==> config.mk <==
export PLATFORM = ihp-sg13g2
export DESIGN_NAME = ft_host_out_arbiter_flat
export DESIGN_NICKNAME = d
export VERILOG_FILES = /design/src/rtl/ft_host_pkg.sv /design/src/rtl/ft_host_out_arbiter_if.sv /design/src/rtl/ft_host_out_arbiter_rr_pick.sv /design/src/rtl/ft_host_out_arbiter.sv /design/src/flat_wrapper.sv
export SDC_FILE = /design/constraint.sdc
export NUM_CORES = 1
export LEC_CHECK = 0
export BUFFER_PORTS_ARGS = -buffer_cell sg13g2_buf_2
export CAP_MARGIN = 20
export CORE_MARGIN = 30
export CORE_UTILIZATION = 30
export DETAILED_ROUTE_END_ITERATION = 7
export GPL_TIMING_DRIVEN = 0
export PLACE_DENSITY = 0.52
export RECOVER_POWER = 25
export SLEW_MARGIN = 20
export SYNTH_ARGS = -nofsm -noshare
export SYNTH_HDL_FRONTEND = slang
export SYNTH_SLANG_ARGS = --single-unit
==> constraint.sdc <==
create_clock -name clk -period 3.6 [get_ports clk]
set_clock_uncertainty 0.15 [all_clocks]
set_input_delay 0.18 -clock clk [delete_from_list [all_inputs] [get_ports clk]]
set_output_delay 0.18 -clock clk [all_outputs]
set_load 0.02 [all_outputs]
==> src/rtl/ft_host_pkg.sv <==
// Shared types and constants for the FT245 host outgoing-path arbiter.
// No logic of its own; imported by the interface and the arbiter modules.
// Status codes decide how many beats a transfer occupies.
package ft_host_pkg;

  localparam int CNT_W = 28;

  localparam logic [7:0] STATUS_WRITE = 8'hFD;
  localparam logic [7:0] STATUS_PING  = 8'hFF;

  typedef enum logic [1:0] {
    ST_IDLE    = 2'd0,
    ST_GRANT   = 2'd1,
    ST_BURST   = 2'd2,
    ST_RELEASE = 2'd3
  } arb_state_e;

  // A write ack carries data_count+1 beats; everything else is a single beat.
  function automatic logic is_write(input logic [31:0] status);
    return status[7:0] == STATUS_WRITE;
  endfunction

endpackage

==> src/rtl/ft_host_out_arbiter_if.sv <==
// Bundle of requester-side and output-handler-side signals of the arbiter.
// Purely wiring, no latency.
// Backpressure is carried by oh_ready / req_ready.
interface ft_host_out_arbiter_if
  import ft_host_pkg::*;
#(
  parameter int NUM_REQ = 2
);

  logic [NUM_REQ-1:0]       req_pending;
  logic [NUM_REQ-1:0]       req_ready;
  logic [NUM_REQ-1:0]       req_en;
  logic [32*NUM_REQ-1:0]    req_status;
  logic [32*NUM_REQ-1:0]    req_address;
  logic [CNT_W*NUM_REQ-1:0] req_data_count;
  logic [32*NUM_REQ-1:0]    req_data;

  logic                     oh_ready;
  logic                     oh_en;
  logic [31:0]              out_status;
  logic [31:0]              out_address;
  logic [CNT_W-1:0]         out_data_count;
  logic [31:0]              out_data;

  logic [NUM_REQ-1:0]       grant;
  logic                     timeout_err;

  // Arbiter side.
  modport slave (
    input  req_pending, req_en, req_status, req_address, req_data_count, req_data, oh_ready,
    output req_ready, oh_en, out_status, out_address, out_data_count, out_data, grant, timeout_err
  );

  // Requesters / output handler side.
  modport master (
    output req_pending, req_en, req_status, req_address, req_data_count, req_data, oh_ready,
    input  req_ready, oh_en, out_status, out_address, out_data_count, out_data, grant, timeout_err
  );

endinterface

==> src/rtl/ft_host_out_arbiter_rr_pick.sv <==
// Round-robin first-set finder: first request at or after last+1 (mod NUM_REQ).
// Purely combinational.
// No backpressure; result is sampled by the arbiter in IDLE.
module rr_pick #(
  parameter int NUM_REQ = 2,
  parameter int IDX_W   = 1
) (
  input  logic [NUM_REQ-1:0] req,
  input  logic [IDX_W-1:0]   last,
  output logic [NUM_REQ-1:0] gnt
);

  logic [IDX_W-1:0] idx;
  logic             found;

  // Walk the requesters starting just after the previous owner.
  always_comb begin
    gnt   = '0;
    found = 1'b0;
    idx   = '0;
    for (int k = 1; k <= NUM_REQ; k++) begin
      idx = IDX_W'((int'(last) + k) % NUM_REQ);
      if (!found && req[idx]) begin
        gnt[idx] = 1'b1;
        found    = 1'b1;
      end
    end
  end

endmodule

==> src/rtl/ft_host_out_arbiter.sv <==
// Shares the host output path among NUM_REQ requesters, round-robin per transfer.
// Grant one cycle after req_pending; beats/data pass through with zero latency.
// req_ready mirrors oh_ready for the owner only; no buffering, watchdog frees stalled owners.
module ft_host_out_arbiter
  import ft_host_pkg::*;
#(
  parameter int NUM_REQ = 2,
  parameter int TIMEOUT = 1024
) (
  input logic                  clk,
  input logic                  rst,
  ft_host_out_arbiter_if.slave bus
);

  localparam int IDX_W = $clog2(NUM_REQ);

  arb_state_e         state_q, state_d;
  logic [NUM_REQ-1:0] grant_q, grant_d;
  logic [IDX_W-1:0]   last_q, last_d;
  logic [CNT_W-1:0]   remaining_q, remaining_d;
  logic [31:0]        wd_q, wd_d;
  logic               timeout_err_q, timeout_err_d;

  logic [NUM_REQ-1:0] pick_grant;
  logic [IDX_W-1:0]   owner_idx;
  logic [31:0]        mux_status, mux_address, mux_data;
  logic [CNT_W-1:0]   mux_count;
  logic               beat_ok;
  logic               wd_fire;
  logic               release_now;
  logic [CNT_W-1:0]   first_rem;

  rr_pick #(
    .NUM_REQ (NUM_REQ),
    .IDX_W   (IDX_W)
  ) u_pick (
    .req  (bus.req_pending),
    .last (last_q),
    .gnt  (pick_grant)
  );

  // Select the owner's fields from the registered one-hot grant; zero when unowned.
  always_comb begin
    owner_idx   = '0;
    mux_status  = '0;
    mux_address = '0;
    mux_data    = '0;
    mux_count   = '0;
    for (int i = 0; i < NUM_REQ; i++) begin
      if (grant_q[i]) begin
        owner_idx   = IDX_W'(i);
        mux_status  = bus.req_status[32*i +: 32];
        mux_address = bus.req_address[32*i +: 32];
        mux_data    = bus.req_data[32*i +: 32];
        mux_count   = bus.req_data_count[CNT_W*i +: CNT_W];
      end
    end
  end

  // A beat only counts when the owner strobes while the handler is ready.
  assign beat_ok = (|(bus.req_en & grant_q)) & bus.oh_ready;
  assign wd_fire = (TIMEOUT != 0) && (wd_q == 32'(TIMEOUT - 1));
  // All-ones count would wrap data_count+1 to zero; it is treated as a single beat.
  assign first_rem = (is_write(mux_status) && (mux_count != '1)) ? mux_count : '0;

  // Next-state logic: arbitration, beat counting and watchdog.
  always_comb begin
    state_d       = state_q;
    grant_d       = grant_q;
    last_d        = last_q;
    remaining_d   = remaining_q;
    wd_d          = wd_q;
    timeout_err_d = 1'b0;
    release_now   = 1'b0;

    case (state_q)
      ST_IDLE: begin
        if (|bus.req_pending) begin
          grant_d = pick_grant;
          wd_d    = '0;
          state_d = ST_GRANT;
        end
      end
      ST_GRANT, ST_BURST: begin
        if (beat_ok) begin
          wd_d = '0;
          if (state_q == ST_GRANT) begin
            remaining_d = first_rem;
            if (first_rem != '0) state_d = ST_BURST;
            else                 release_now = 1'b1;
          end else begin
            remaining_d = remaining_q - 1'b1;
            if (remaining_q == CNT_W'(1)) release_now = 1'b1;
          end
        end else if (wd_fire) begin
          timeout_err_d = 1'b1;
          release_now   = 1'b1;
        end else if (TIMEOUT != 0) begin
          wd_d = wd_q + 32'd1;
        end
      end
      ST_RELEASE: begin
        state_d = ST_IDLE;
      end
      default: state_d = ST_IDLE;
    endcase

    // Dropping grant on the way into RELEASE keeps stray strobes off oh_en.
    if (release_now) begin
      state_d = ST_RELEASE;
      grant_d = '0;
      last_d  = owner_idx;
    end
  end

  // State registers with synchronous reset; last starts at NUM_REQ-1 so requester 0 wins first.
  always_ff @(posedge clk) begin
    if (rst) begin
      state_q       <= ST_IDLE;
      grant_q       <= '0;
      last_q        <= IDX_W'(NUM_REQ - 1);
      remaining_q   <= '0;
      wd_q          <= '0;
      timeout_err_q <= 1'b0;
    end else begin
      state_q       <= state_d;
      grant_q       <= grant_d;
      last_q        <= last_d;
      remaining_q   <= remaining_d;
      wd_q          <= wd_d;
      timeout_err_q <= timeout_err_d;
    end
  end

  assign bus.req_ready      = {NUM_REQ{bus.oh_ready}} & grant_q;
  assign bus.oh_en          = |(bus.req_en & grant_q);
  assign bus.out_status     = mux_status;
  assign bus.out_address    = mux_address;
  assign bus.out_data       = mux_data;
  assign bus.out_data_count = mux_count;
  assign bus.grant          = grant_q;
  assign bus.timeout_err    = timeout_err_q;

endmodule

==> src/flat_wrapper.sv <==
// flat-port wrapper written by rule: the top's interface ports become plain ports
module ft_host_out_arbiter_flat import ft_host_pkg::*;
#(
  parameter int NUM_REQ = 2,
  parameter int TIMEOUT = 1024
)
  (clk, rst, bus_req_pending, bus_req_en, bus_req_status, bus_req_address, bus_req_data_count, bus_req_data, bus_oh_ready, bus_req_ready, bus_oh_en, bus_out_status, bus_out_address, bus_out_data_count, bus_out_data, bus_grant, bus_timeout_err);
  ft_host_out_arbiter_if #(.NUM_REQ(NUM_REQ)) bus_i ();
  input logic clk;
  input logic rst;
  input wire logic [$bits(bus_i.req_pending)-1:0] bus_req_pending;
  input wire logic [$bits(bus_i.req_en)-1:0] bus_req_en;
  input wire logic [$bits(bus_i.req_status)-1:0] bus_req_status;
  input wire logic [$bits(bus_i.req_address)-1:0] bus_req_address;
  input wire logic [$bits(bus_i.req_data_count)-1:0] bus_req_data_count;
  input wire logic [$bits(bus_i.req_data)-1:0] bus_req_data;
  input wire logic [$bits(bus_i.oh_ready)-1:0] bus_oh_ready;
  output wire logic [$bits(bus_i.req_ready)-1:0] bus_req_ready;
  output wire logic [$bits(bus_i.oh_en)-1:0] bus_oh_en;
  output wire logic [$bits(bus_i.out_status)-1:0] bus_out_status;
  output wire logic [$bits(bus_i.out_address)-1:0] bus_out_address;
  output wire logic [$bits(bus_i.out_data_count)-1:0] bus_out_data_count;
  output wire logic [$bits(bus_i.out_data)-1:0] bus_out_data;
  output wire logic [$bits(bus_i.grant)-1:0] bus_grant;
  output wire logic [$bits(bus_i.timeout_err)-1:0] bus_timeout_err;
  assign bus_i.req_pending = bus_req_pending;
  assign bus_i.req_en = bus_req_en;
  assign bus_i.req_status = bus_req_status;
  assign bus_i.req_address = bus_req_address;
  assign bus_i.req_data_count = bus_req_data_count;
  assign bus_i.req_data = bus_req_data;
  assign bus_i.oh_ready = bus_oh_ready;
  assign bus_req_ready = bus_i.req_ready;
  assign bus_oh_en = bus_i.oh_en;
  assign bus_out_status = bus_i.out_status;
  assign bus_out_address = bus_i.out_address;
  assign bus_out_data_count = bus_i.out_data_count;
  assign bus_out_data = bus_i.out_data;
  assign bus_grant = bus_i.grant;
  assign bus_timeout_err = bus_i.timeout_err;
  ft_host_out_arbiter #(.NUM_REQ(NUM_REQ), .TIMEOUT(TIMEOUT)) u_core (.clk(clk), .rst(rst), .bus(bus_i));
endmodule
; ---- Yosys cells after proc, flatten, opt, wreduce, memory -nomap -nowiden
; Index checks and enable logic that the tools add are counted.
[totals]
reg_bits = 66
latch_bits = 0
mem_bits_rw = 0
rom_bits = 0
in_bits = 255
output_inout_bits = 130
word_cells = 87
memories = 0
[op_classes]
add_sub_neg = 4
mul = 0
div_mod_pow = 0
order_cmp = 4
n_eq_ne = 13
n_shift = 0
muxes = 38
bitwise_logic = 5
n_reduce_logical = 17
[ops]
columns = operator, n
row1 = 2-to-1 mux 32 bit, 9
row2 = 2-to-1 mux 28 bit, 4
row3 = case mux 32 bit (2 select lines), 1
row4 = adder 32 x 1 -> 32 bit (second input constant), 1
row5 = equality test 32 x 10 -> 1 bit (second input constant), 1
row6 = equality test 28 x 1 -> 1 bit (second input constant), 1
row7 = inequality test 28 bit (second input constant), 1
row8 = nonzero test 28 bit, 1
row9 = subtractor 28 x 1 -> 28 bit (second input constant), 1
row10 = 2-to-1 mux 1 bit, 14
row11 = 2-to-1 mux 2 bit, 7
row12 = inequality test 3 x 1 -> 1 bit (second input constant), 4
row13 = equality test 8 bit (second input constant), 1
row14 = OR reduction 2 bit, 4
row15 = case mux 2 bit (3 select lines), 1
row16 = AND 2 bit, 2
row17 = equality test 2 bit (second input constant), 2
row18 = logical AND 1 bit, 4
row19 = < comparator 1 x 2 -> 1 bit (second input constant), 2
row20 = AND reduction 2 bit, 2
row21 = AND reduction 4 bit, 1
row22 = inequality test 3 x 2 -> 1 bit (second input constant), 1
row23 = AND reduction 3 bit, 1
row24 = OR reduction 3 bit, 1
row25 = other kinds (11), 14

; ---- Longest topological paths before layout
; Gate-level depths: netlist (run 1).
[depth]
ltp_word = 12
ltp_mapped = 12
depth_no_buf = 7

; ---- By module
; Synthesis (run 1) repeated with hierarchy kept, for this count alone.
[unflattened]
cells_unflattened = 896
area_unflattened_um2 = 10863.6
[by_module_without_submodules]
columns = module, instances, cells_each, area_each_um2, seq_area_each_um2
row1 = ft_host_out_arbiter, 1, 892, 10830.9, 3233.3
row2 = rr_pick, 1, 4, 32.7, 0.0

; ---- Worst setup path before layout (run 1)
; No wires, ideal clock.
[synth_timing]
path_type = reg-to-reg
startpoint = register u_core.wd_q[2]
endpoint = register u_core.wd_q[31]
setup_ns = 0.118
t_arrival_ns = 1.474
t_required_ns = 3.332
slack_ns = 1.858
stages_incl_launch_ff = 10
path_buffers = 2
period_less_slack_ns = 1.742
cell_sequence = dfrbpq_1 > and4_1 > buf_8 > nand4_1 > buf_4 > nand3b_1 > nor4_2 > nand4_1 > or2_1 > mux2_1
[synth_via]
elab_chain_cells = 4
word_cells_on_any_way = 7
classes_between = add/sub (1) / eq/ne (2) / mux (3) / reduce/logical (1)
[synth_rtl]
columns = element, line
row1 = start: declaration, ft_host_out_arbiter.sv:21  ; logic [31:0] wd_q, wd_d;
row2 = start signal: assignment, ft_host_out_arbiter.sv:130  ; wd_q <= wd_d;
row3 = adder 32 x 1 -> 32 bit, ft_host_out_arbiter.sv:99  ; wd_d = wd_q + 32'd1;
row4 = 2-to-1 mux 32 bit, ft_host_out_arbiter.sv:95  ; end else if (wd_fire) begin
row5 = 2-to-1 mux 32 bit, ft_host_out_arbiter.sv:85  ; if (beat_ok) begin
row6 = case mux 32 bit (2 select lines), ft_host_out_arbiter.sv:76  ; case (state_q)
; Parallel ways exist; a longest one is shown, timed or not. The select of a mux whose other input is x is not followed.
; A chain may end at the register's enable or synchronous reset.

; ---- Worst setup path after layout (run 1)
[layout_timing]
startpoint = register u_core.grant_q[1], in the netlist u_core.bus.grant[1]
endpoint = output bus_out_data[18]
[layout_via]
elab_chain_cells = 1
[layout_rtl]
columns = element, line
row1 = start: declaration, ft_host_out_arbiter.sv:18  ; logic [NUM_REQ-1:0] grant_q, grant_d;
row2 = start signal: assignment, ft_host_out_arbiter.sv:127  ; grant_q <= grant_d;
row3 = 2-to-1 mux 32 bit, ft_host_out_arbiter.sv:50  ; if (grant_q[i]) begin
row4 = end: declaration, flat_wrapper.sv:23  ; output wire logic [$bits(bus_i.out_data)-1:0] bus_out_data;
; No other way between the ends.

==> results of run 1 <==
[worst paths after layout]
check	start	endpoint
setup / recovery	u_core.bus.grant[1]	bus_out_data[18]
hold / removal	bus_req_pending[0]	u_core.bus.grant[1]
setup reg to reg	u_core.bus.grant[1]	u_core.last_q
hold reg to reg	u_core.remaining_q[24]	u_core.remaining_q[24]
[stage by stage]
step	hold slack (ns)	std cells	worst slack, ns	instance area (um^2)	util [%]
global placement	0.153	1320	1.45	14500	41.9
finish	0.00707	1403	0.932	15700	45.2
CTS	0.00146	1403	1.02	15700	45.4
detailed placement	0.154	1371	1.29	14900	43.0
floorplan	0.131	936	1.86	11000	-
global route	0.0229	1403	0.794	15700	45.2
[power by group]
group          switching, mW  total [mW]  internal [mW]
Combinational          0.361       0.587          0.226
Sequential           0.00569        1.01           1.01
Clock                  0.287       0.964          0.676
[logic make-up after synthesis]
kind of cell              after synthesis  share of synthesized area (%)
AOI/OAI and AO/OA                     210                           20.8
muxes                                   1                          0.172
and+or+nand+nor                       356                           31.3
xor gates and xnor gates               30                           4.12
DFF                                    66                           30.6
other                                   1                         0.0687
buffers and inverters                 207                           12.9
[layout make-up]
type | count | area, um^2
buffer | 73 | 610
clock buffer | 17 | 749
clock inverter | 14 | 76.2
fill | 2317 | 19000
inverter | 134 | 729
multi-input combinational | 597 | 5940
sequential | 66 | 3230
tie | 66 | 479
timing repair buffer | 436 | 3840
[worst max-delay path: cells and delay by family (launching register included)]
family / cells / cell delay (ns)
compound gates: 1 / 0.13
buf+inv: 11 / 1.73
flops: 1 / 0.18
[repair_timing]
item                                   CTS  global route
setup buffers                            0             0
endpoints found under the hold margin    1             0
hold buffers                             1             0
[flip-flops by register name (all words and copies together) (netlist names)]
register	flops
u_core.wd_q	32
u_core.remaining_q	28
u_core.bus.grant	2
u_core.state_q	2
u_core.bus.timeout_err	1
u_core.last_q	1
[cells in the final DEF (no fill, tap or decap), types with 3 or more instances in the layout]
cell      instances
a21o_1            4
nand4_1          29
nor3_1           23
buf_8             4
and2_1           20
buf_1           130
nand3b_1         28
o21ai_1          40
inv_1           148
nand3_1          21
nor2b_1           9
a221oi_1         12
nor4_1           28
and3_1            5
dfrbpq_1         66
a21oi_1          34
nand2b_1         10
nor2_1           70
tiehi            66
buf_2           372
buf_16           16
a22oi_1         120
xor2_1           14
xnor2_1          16
or4_1             7
buf_4             3
or2_1             8
and4_1            8
nand2_1          85
[per-layer routing]
layer	vias to the layer above	wire length [um]	track usage [%]	share of wire (%)
Metal5	-	104	0.0393	0.20
Metal4	9	2480	0.345	4.7
Metal3	290	23900	18.0	46
Metal2	3988	25900	26.5	49
Metal1	4053	-	-	-
==> metrics.md, run 1 <==
| Metric | Value |
|---|---|
| Fmax | 375 MHz |
| Status | finished with violations |
| Via count | 8340 |
| Leakage power | 1250 nW |
| Critical Path Sink Type | output pin |
| CP most frequent cell | buf_1 |
| Port Buffer Count | 384 |
| Worst-Margin Slew | 0.429 ns |
| Clk slew on worst S/H paths | 0.03 ns |
| Worst path arrival time | 2.34 ns |
| Largest cells by area after synthesis | dfrbpq_1 (31%), a22oi_1 (12%), inv_1 (6.9%) |
| Grt ovf | 0 |
| YS warnings | 1 |
| Sequential area share after synthesis | 30.6% |
| CTS sink count | 66 |
| Row count | 49 |
| R2R Setup Slk | 1.15 ns |
| Initial Util | 30.5% |
| Final HPWL DP | 46.5 mm |
| Layout cell share with drive strength beyond 1 | 28.4% |
| Cell with the most instances after synthesis | inv_1 |
| Max incr delay on CP | 0.22 ns |
| All-Layer GR Usage | 11.0% |
| Pwr dens | 164 mW/mm^2 |
| Max-fanout violation count | 1 |
| Post-synth top cells | inv_1 (134), a22oi_1 (120), nand2_1 (85), nor2_1 (70), dfrbpq_1 (66) |
| Antenna Nets Post-Route | 0 |
| Tap cells | 0 |
| Total I/O pin count | 385 |
| H-tree levels | 4 |
| Failing checks | fanout limit |
| Max-cap violation count | 0 |
| Routed wire length | 52.4 mm |
| RSZ-0062 raised after global routing | no |
| Slew Limit Fails | 0 |
| Synth Instances | 871 |
| #FFs+latches synth | 66 |
| Setup TNS Final | 0 ns |
| Class of the tightest hold or removal check | in2reg |
| Setup crit start kind | flip-flop |
| Chip height | 248 um |
| PostCTS Resize Cnt | 0 |
| DR vias/cell | 5.94 |
| Number of CTS-inserted buffers | 17 |
| Critical path type | reg2out |
| Antenna violations before repair | 0 |
| Clock Latency Late Sink | 0.30 ns |
| Min Tclk post-route | 2.67 ns |
| Slowest-stage cell, CP | buf_1 |
| Unique masters post-synth | 34 |
| Mean post-synth cell area | 12.1 um^2 |
| Main synth FF type | dfrbpq_1 |
| RD Place Congestion | 0.664 |
| Worst path cell trace | buf_1 > buf_2 > buf_1 > buf_1 > buf_1 > buf_1 > buf_1 > buf_1 > buf_1 > a22oi_1 > inv_1 > buf_2 |
| Crit Path Max Fanout | 8 |
| Diode count | 0 |
| Pin count of the biggest net entering global routing | 17 |
| # nets final | 1646 |
| Total power | 2.56 mW |
| Top cell type by total area after synthesis | dfrbpq_1 |
| Avg WL per Cell | 37.3 um |
| Max-slew headroom | 82.9% |
| Peak VDD IR | 4.20 mV |
| Synthesized cell area | 0.0106 mm^2 |
| Core area | 0.0347 mm^2 |
| Drt drc | 0 |
| CTS Buffer Depth | 2 |
| First-pass GRT wire length | 71.9 mm |
| Die width | 248 um |
| DRT Pass-1 Iters | 5 |
| Setup violators final | 0 |
| Crit share post-route | 74.1% |
| R2R cell count | 12 |
| Vias in the first global route | 8398 |
| Hold Path Depth | 4 |
| Root buffer cell | buf_8 |
| Req. time, crit path | 3.27 ns |
| CTS tree | done |
| Die Area | 0.0614 mm^2 |
| Post-synth top area share | 30.6% |
| DR iter-0 viols | 602 |
| Final hold vios | 0 |
| Area delta synth->final | 48.2% |
No activity file was read; power rests on OpenSTA's default activity.
==> run 2, diff against run 1 <==
--- a/config.mk
+++ b/config.mk
@@ -11,7 +11,7 @@
 export CORE_UTILIZATION = 30
 export DETAILED_ROUTE_END_ITERATION = 7
 export GPL_TIMING_DRIVEN = 0
-export PLACE_DENSITY = 0.52
+export PLACE_DENSITY = 0.55
 export RECOVER_POWER = 25
 export SLEW_MARGIN = 20
 export SYNTH_ARGS = -nofsm -noshare
==> constraint.sdc (replaced) <==
create_clock -name clk -period 2.3 [get_ports clk]
set_clock_uncertainty 0.15 [all_clocks]
set_input_delay 0.115 -clock clk [delete_from_list [all_inputs] [get_ports clk]]
set_output_delay 0.115 -clock clk [all_outputs]
set_load 0.02 [all_outputs]
==> run 2 against run 1 <==
  * Sequential power increased by 56%
  * First-iteration DRC count decreased by 2.7%
  * Global-route usage decreased by 0.19 points
  * Clock-buffer cell count unchanged
  * Combinational power increased by 61%
  * Sequential share of layout area decreased by 0.21 points
  * The run still ends with fanout limit unresolved
  * Highest routed layer unchanged
  * Largest power group unchanged
  * Cell area increased by 1.0%
  * Hold slack improved by 0.022 ns
  * Largest cell class unchanged
  * Via count decreased by 1.0%
  * Register-to-register slack got worse by 1.1 ns
  * Power increased by 57%
  * Critical path type is now reg2reg
  * Clock power increased by 57%
==> metrics.md, run 2 (synthesis results as in run 1) <==
| Metric | Value |
|---|---|
| Layout cell share with drive strength beyond 1 | 30.9% (+2.5 points) |
| Most common cell after layout, fill and taps aside | buf_2 |
| Largest registers | u_core.wd_q: 32 flops, u_core.remaining_q: 28 flops |
| Clock Latency Late Sink | 0.30 ns (about the same) |
| Drt drc | 0 (unchanged) |
| Setup crit start kind | flip-flop |
| Vias in the first global route | 8283 (-1.4%) |
| Avg WL per Cell | 36.9 um (-1.2%) |
| Diode count | 0 (unchanged) |
| Port Buffer Count | 384 (unchanged) |
| Root buffer cell | buf_8 |
| Req. time, crit path | 2.32 ns (-0.95 ns) |
| Critical Path Sink Type | flip-flop |
| Critical path type | reg2reg |
| Pwr dens | 255 mW/mm^2 (+56%) |
| DR iter-0 viols | 586 (-2.7%) |
| Reg2reg end | u_core.last_q |
| Worst-Margin Slew | 0.407 ns (-0.0219 ns) |
| Worst Setup EP | u_core.last_q |
| Via count | 8257 (-1.0%) |
| Final Cell Area | 0.0158 mm^2 (+1.0%) |
| Routed Metal2 length | 24.1 mm (-7.0%) |
| Fmax | 453 MHz |
| Routed wire length | 51.8 mm (-1.0%) |
| H-tree levels | 4 (unchanged) |
| CTS sink count | 66 (unchanged) |
| Critical Path Start | u_core.bus.grant[1] |
| Metal4 wire len | 2.73 mm (+9.8%) |
| Post-DP Area | 0.0149 mm^2 (unchanged) |
| Row count | 49 (unchanged) |
| Initial Util | 30.5% (unchanged) |
| Final Core Density | 45.6% (+0.47 points) |
| Worst path cell trace | buf_2 > buf_2 > buf_2 > buf_1 > buf_2 > nand3b_1 > nand4_1 > nor4_2 > nand4_1 > nand3b_1 > nand3b_1 > and4_1 |
| Setup TNS Final | 0 ns (unchanged) |
| Peak VDD IR | 4.94 mV (+18%) |
| Max-fanout violation count | 1 (unchanged) |
| Grt ovf | 0 (unchanged) |
| Max-cap violation count | 0 (unchanged) |
| Status | finished with violations |
| CTS tree | done |
| Crit Path Max Fanout | 8 (unchanged) |
| Final hold vios | 0 (unchanged) |
| Fillcell total | 2309 (-0.35%) |
| Antenna Nets Post-Route | 0 (unchanged) |
| All-Layer GR Usage | 10.8% (-0.19 points) |
| DR WL Metal3 | 24.1 mm (+1.1%) |
| Commonest cells after routing, fill and taps aside | buf_2 (400), inv_1 (147), a22oi_1 (120) |
| Max FFs per register | 32 (unchanged) |
| R2R cell count | 12 (unchanged) |
| DRT Pass-1 Iters | 5 (unchanged) |
| DR vias/cell | 5.87 (-1.2%) |
| CP most frequent cell | buf_2 |
| Max-slew headroom | 83.8% (+0.87 points) |
| First-pass GRT wire length | 70.5 mm (-1.9%) |
| RSZ-0062 raised after global routing | no |
| # nets final | 1649 (+0.18%) |
| Min Tclk post-route | 2.21 ns |
| HP Start | bus_req_data_count[16] |
| Class of the tightest hold or removal check | in2reg |
| Storage cell area | 0.00323 mm^2 (unchanged) |
| Slowest-stage cell, CP | nor4_2 |
| Clk slew on worst S/H paths | 0.03 ns (about the same) |
| Core area | 0.0347 mm^2 (unchanged) |
| Die width | 248 um (unchanged) |
| Crit share post-route | 96.0% |
| Setup violators final | 0 (unchanged) |
| Tap cells | 0 (unchanged) |
| Chip height | 248 um (unchanged) |
| RD Place Congestion | 0.684 (+3.1%) |
| Area delta synth->final | 49.7% |
| CTS Buffer Depth | 2 (unchanged) |
| Worst path arrival time | 2.23 ns (-0.11 ns) |
| Number of CTS-inserted buffers | 17 (unchanged) |
| Failing checks | fanout limit |
| Total I/O pin count | 385 (unchanged) |
| Pin count of the biggest net entering global routing | 17 (unchanged) |
| Antenna violations before repair | 0 (unchanged) |
| Slew Limit Fails | 0 (unchanged) |
| Die Area | 0.0614 mm^2 (unchanged) |
| R2R Setup Slk | 0.09 ns (-1.06 ns) |
| Worst R2R Start | u_core.bus.grant[1] |
| Final HPWL DP | 45.8 mm (-1.4%) |
| Leakage power | 1240 nW (-0.69%) |
| Total power | 4.04 mW (+57%) |
| Max incr delay on CP | 0.20 ns (-0.02 ns) |
| Multi-input gate area | 0.00598 mm^2 (+0.67%) |
| Largest register by flop count | u_core.wd_q |
## run 2: area by class of cell
type	count	area share (%)
clock buffer	17	4.74
buffer	73	3.94
inverter	134	4.62
clock inverter	14	0.482
tie	66	3.03
sequential	66	20.4
timing repair buffer	439	24.9
multi-input combinational	597	37.8
## run 2: worst min-delay path by stage
stage / to / slack, ns / cells after the start
floorplan: u_core.bus.grant[1] / 0.13 / 4
global placement: u_core.remaining_q[24] / 0.15 / 2
detailed placement: u_core.remaining_q[24] / 0.16 / 2
CTS: u_core.remaining_q[4] / 0.008 / 5
global route: u_core.remaining_q[4] / 0.03 / 5
finish: u_core.remaining_q[16] / 0.03 / 5
## run 2: where the power goes
group | switching [mW] | internal, mW
Combinational | 0.579 | 0.367
Sequential | 0.00819 | 1.57
Clock | 0.449 | 1.06
Total | 1.04 | 3.00
## run 2: critical path: cells and delay by family (launching register included)
family        cells  cell delay (ns)
buf+inv           5             0.67
simple gates      7             1.07
flops             1             0.18
## run 2: metrics by stage
stage                     instances  hold WS [ns]  worst slack (ns)
final                          1406        0.0287            0.0909
after global routing           1406        0.0309           0.00101
after CTS                      1406       0.00838           0.00361
after detailed placement       1371         0.156            0.0162
after global placement         1320         0.155             0.214
after floorplan                 936         0.128             0.558
## run 2: repair_timing
item,CTS,global route
pin swaps,0,2
setup buffers,0,0
hold buffers,4,0
endpoints found under the hold margin,3,0
gates resized for setup,9,22
endpoints found under the setup margin,74,81
## run 2: routing by layer
| layer | global-route usage (%) | share of wire, % |
|---|---|---|
| Metal4 | 0.486 | 5.3 |
| Metal5 | 0.583 | 1.7 |
| Metal2 | 24.6 | 46 |
| Metal3 | 18.2 | 47 |
==> run 3, diff against run 2 <==
--- a/config.mk
+++ b/config.mk
@@ -7,10 +7,12 @@
 export LEC_CHECK = 0
 export BUFFER_PORTS_ARGS = -buffer_cell sg13g2_buf_2
 export CAP_MARGIN = 20
+export CORE_ASPECT_RATIO = 1.4
 export CORE_MARGIN = 30
 export CORE_UTILIZATION = 30
 export DETAILED_ROUTE_END_ITERATION = 7
 export GPL_TIMING_DRIVEN = 0
+export HOLD_SLACK_MARGIN = 0.03
 export PLACE_DENSITY = 0.55
 export RECOVER_POWER = 25
 export SLEW_MARGIN = 20
==> run 3 against run 2 <==
  * The flow still finishes with violations (fanout limit)
  * Hold slack improved by 0.031 ns
  * Final cell count increased by 0.57%
  * Fmax rose by 1.9%
  * Via count grew 2.9%
  * Routed wire length is 0.60% higher
  * Critical endpoint is now u_core.remaining_q[24]
  * Largest cell class unchanged
==> metrics.md, run 3 (synthesis results as in run 1) <==
| Metric | Value |
|---|---|
| Critical Path Sink Type | flip-flop |
| Req. time, crit path | 2.32 ns (about the same) |
| Die Area | 0.0617 mm^2 (+0.52%) |
| DR vias/cell | 6.01 (+2.3%) |
| Crit share post-route | 94.3% (-1.8 points) |
| Critical path type | reg2reg |
| RD Place Congestion | 0.782 (+14%) |
| Largest registers | u_core.wd_q: 32 flops, u_core.remaining_q: 28 flops |
| RSZ-0062 raised after global routing | no |
| Post-DP Area | 0.0149 mm^2 (unchanged) |
| Number of CTS-inserted buffers | 17 (unchanged) |
| R2R Setup Slk | 0.13 ns (+0.04 ns) |
| Diode count | 0 (unchanged) |
| CTS Buffer Depth | 2 (unchanged) |
| Initial Util | 30.5% (+0.045 points) |
| H-tree levels | 4 (unchanged) |
| Layout cell share with drive strength beyond 1 | 30.5% (-0.46 points) |
| Final hold vios | 0 (unchanged) |
| Fmax | 461 MHz (+1.9%) |
| Crit Path Max Fanout | 8 (unchanged) |
| Max FFs per register | 32 (unchanged) |
| Vias in the first global route | 7973 (-3.7%) |
| Peak VDD IR | 6.03 mV (+22%) |
| Final Hold Slack | 0.0599 ns (+0.0312 ns) |
| Metal4 wire len | 5.05 mm (+85%) |
| Slew Limit Fails | 0 (unchanged) |
| Min Tclk post-route | 2.17 ns (-0.0412 ns) |
| Final Core Density | 46.1% (+0.50 points) |
| Antenna Nets Post-Route | 0 (unchanged) |
| Chip height | 282 um (+14%) |
| Pwr dens | 252 mW/mm^2 (-1.2%) |
| Grt ovf | 0 (unchanged) |
| All-Layer GR Usage | 10.7% (-0.11 points) |
| Routed wire length | 52.1 mm (+0.60%) |
| Commonest cells after routing, fill and taps aside | buf_2 (392), inv_1 (147), a22oi_1 (120) |
| Leakage power | 1230 nW (-0.46%) |
| Port Buffer Count | 384 (unchanged) |
| Failing checks | fanout limit |
| Most common cell after layout, fill and taps aside | buf_2 |
| DRT Pass-1 Iters | 5 (unchanged) |
| Antenna violations before repair | 0 (unchanged) |
| Status | finished with violations |
| Setup violators final | 0 (unchanged) |
| Worst path arrival time | 2.18 ns (-0.05 ns) |
| Max-slew headroom | 86.0% (+2.3 points) |
| Avg WL per Cell | 36.9 um (about the same) |
| Row count | 58 (+18%) |
| CTS sink count | 66 (unchanged) |
| # Post-CTS Setup Buffers | 0 (unchanged) |
| Setup crit start kind | flip-flop |
| Tap cells | 0 (unchanged) |
| Worst-Margin Slew | 0.350 ns (-0.0570 ns) |
| Class of the tightest hold or removal check | in2reg |
| Final HPWL DP | 46.8 mm (+2.3%) |
| Max-fanout violation count | 1 (unchanged) |
| Clk slew on worst S/H paths | 0.03 ns (about the same) |
| # nets final | 1657 (+0.49%) |
| Hold Path Depth | 6 (+1) |
| Via count | 8499 (+2.9%) |
| Clock Latency Late Sink | 0.30 ns (about the same) |
| DR iter-0 viols | 718 (+23%) |
| Total I/O pin count | 385 (unchanged) |
| CTS tree | done |
| Routed Metal2 length | 21.6 mm (-10%) |
| Final Cell Area | 0.0160 mm^2 (+0.94%) |
| Max-cap violation count | 0 (unchanged) |
| R2R cell count | 13 (+1) |
| Largest register by flop count | u_core.wd_q |
| Drt drc | 0 (unchanged) |
| Root buffer cell | buf_8 |
| Die width | 219 um (-12%) |
| Core area | 0.0346 mm^2 (-0.15%) |
| First-pass GRT wire length | 70.1 mm (-0.67%) |
| DR WL Metal3 | 25.0 mm (+3.6%) |
| Area delta synth->final | 51.1% |
| Pin count of the biggest net entering global routing | 17 (unchanged) |
run 3: path summary, 6_finish.rpt:
check / startpoint / endpoint
setup / recovery: u_core.bus.grant[0] / u_core.remaining_q[24]
hold / removal: bus_req_data_count[35] / u_core.remaining_q[7]
setup reg to reg: u_core.bus.grant[0] / u_core.remaining_q[24]
hold reg to reg: u_core.remaining_q[24] / u_core.remaining_q[24]
run 3: report_power, final:
part | internal, mW | switching, mW
registers | 1.57 | 0.00810
clock network | 1.06 | 0.430
logic | 0.378 | 0.575
total | 3.01 | 1.01
run 3: area by class of cell:
class | instances | area [um^2]
multi-input combinational | 597 | 5990
buffer | 73 | 630
sequential | 66 | 3230
clock inverter | 14 | 76.2
tie | 66 | 479
clock buffer | 17 | 749
timing repair buffer | 447 | 4080
inverter | 134 | 735
fill | 2284 | 18700
run 3: metrics by stage:
step,TNS [ns],std cells,power [mW],setup WS [ns]
global route,0,1414,4.18,0.00815
CTS,0,1414,4.05,0.0244
global placement,0,1320,2.48,0.172
floorplan,0,936,2.03,0.558
detailed placement,-0.127,1371,2.51,-0.0518
finish,0,1414,4.02,0.132
run 3: critical path, cell delays in order, from the launching register on:
cell,delay (ns)
dfrbpq_1,0.18
buf_2,0.14
buf_2,0.12
buf_2,0.13
nand4_1,0.14
a221oi_1,0.22
nand4_1,0.18
buf_2,0.13
and3_1,0.09
buf_2,0.12
buf_2,0.12
buf_2,0.12
a22oi_1,0.12
a21oi_1,0.09
run 3: routing by layer:
layer	share of wire [%]	GRT usage [%]
Metal2	41	23.3
Metal3	48	17.8
Metal4	9.7	1.95
Metal5	0.96	0.398
run 3: repair_timing:
item	CTS	global route
hold buffers	12	0
gates resized for setup	11	21
endpoints found under the setup margin	69	81
pin swaps	0	4
hold endpoints to repair	8	0
cloned	0	0
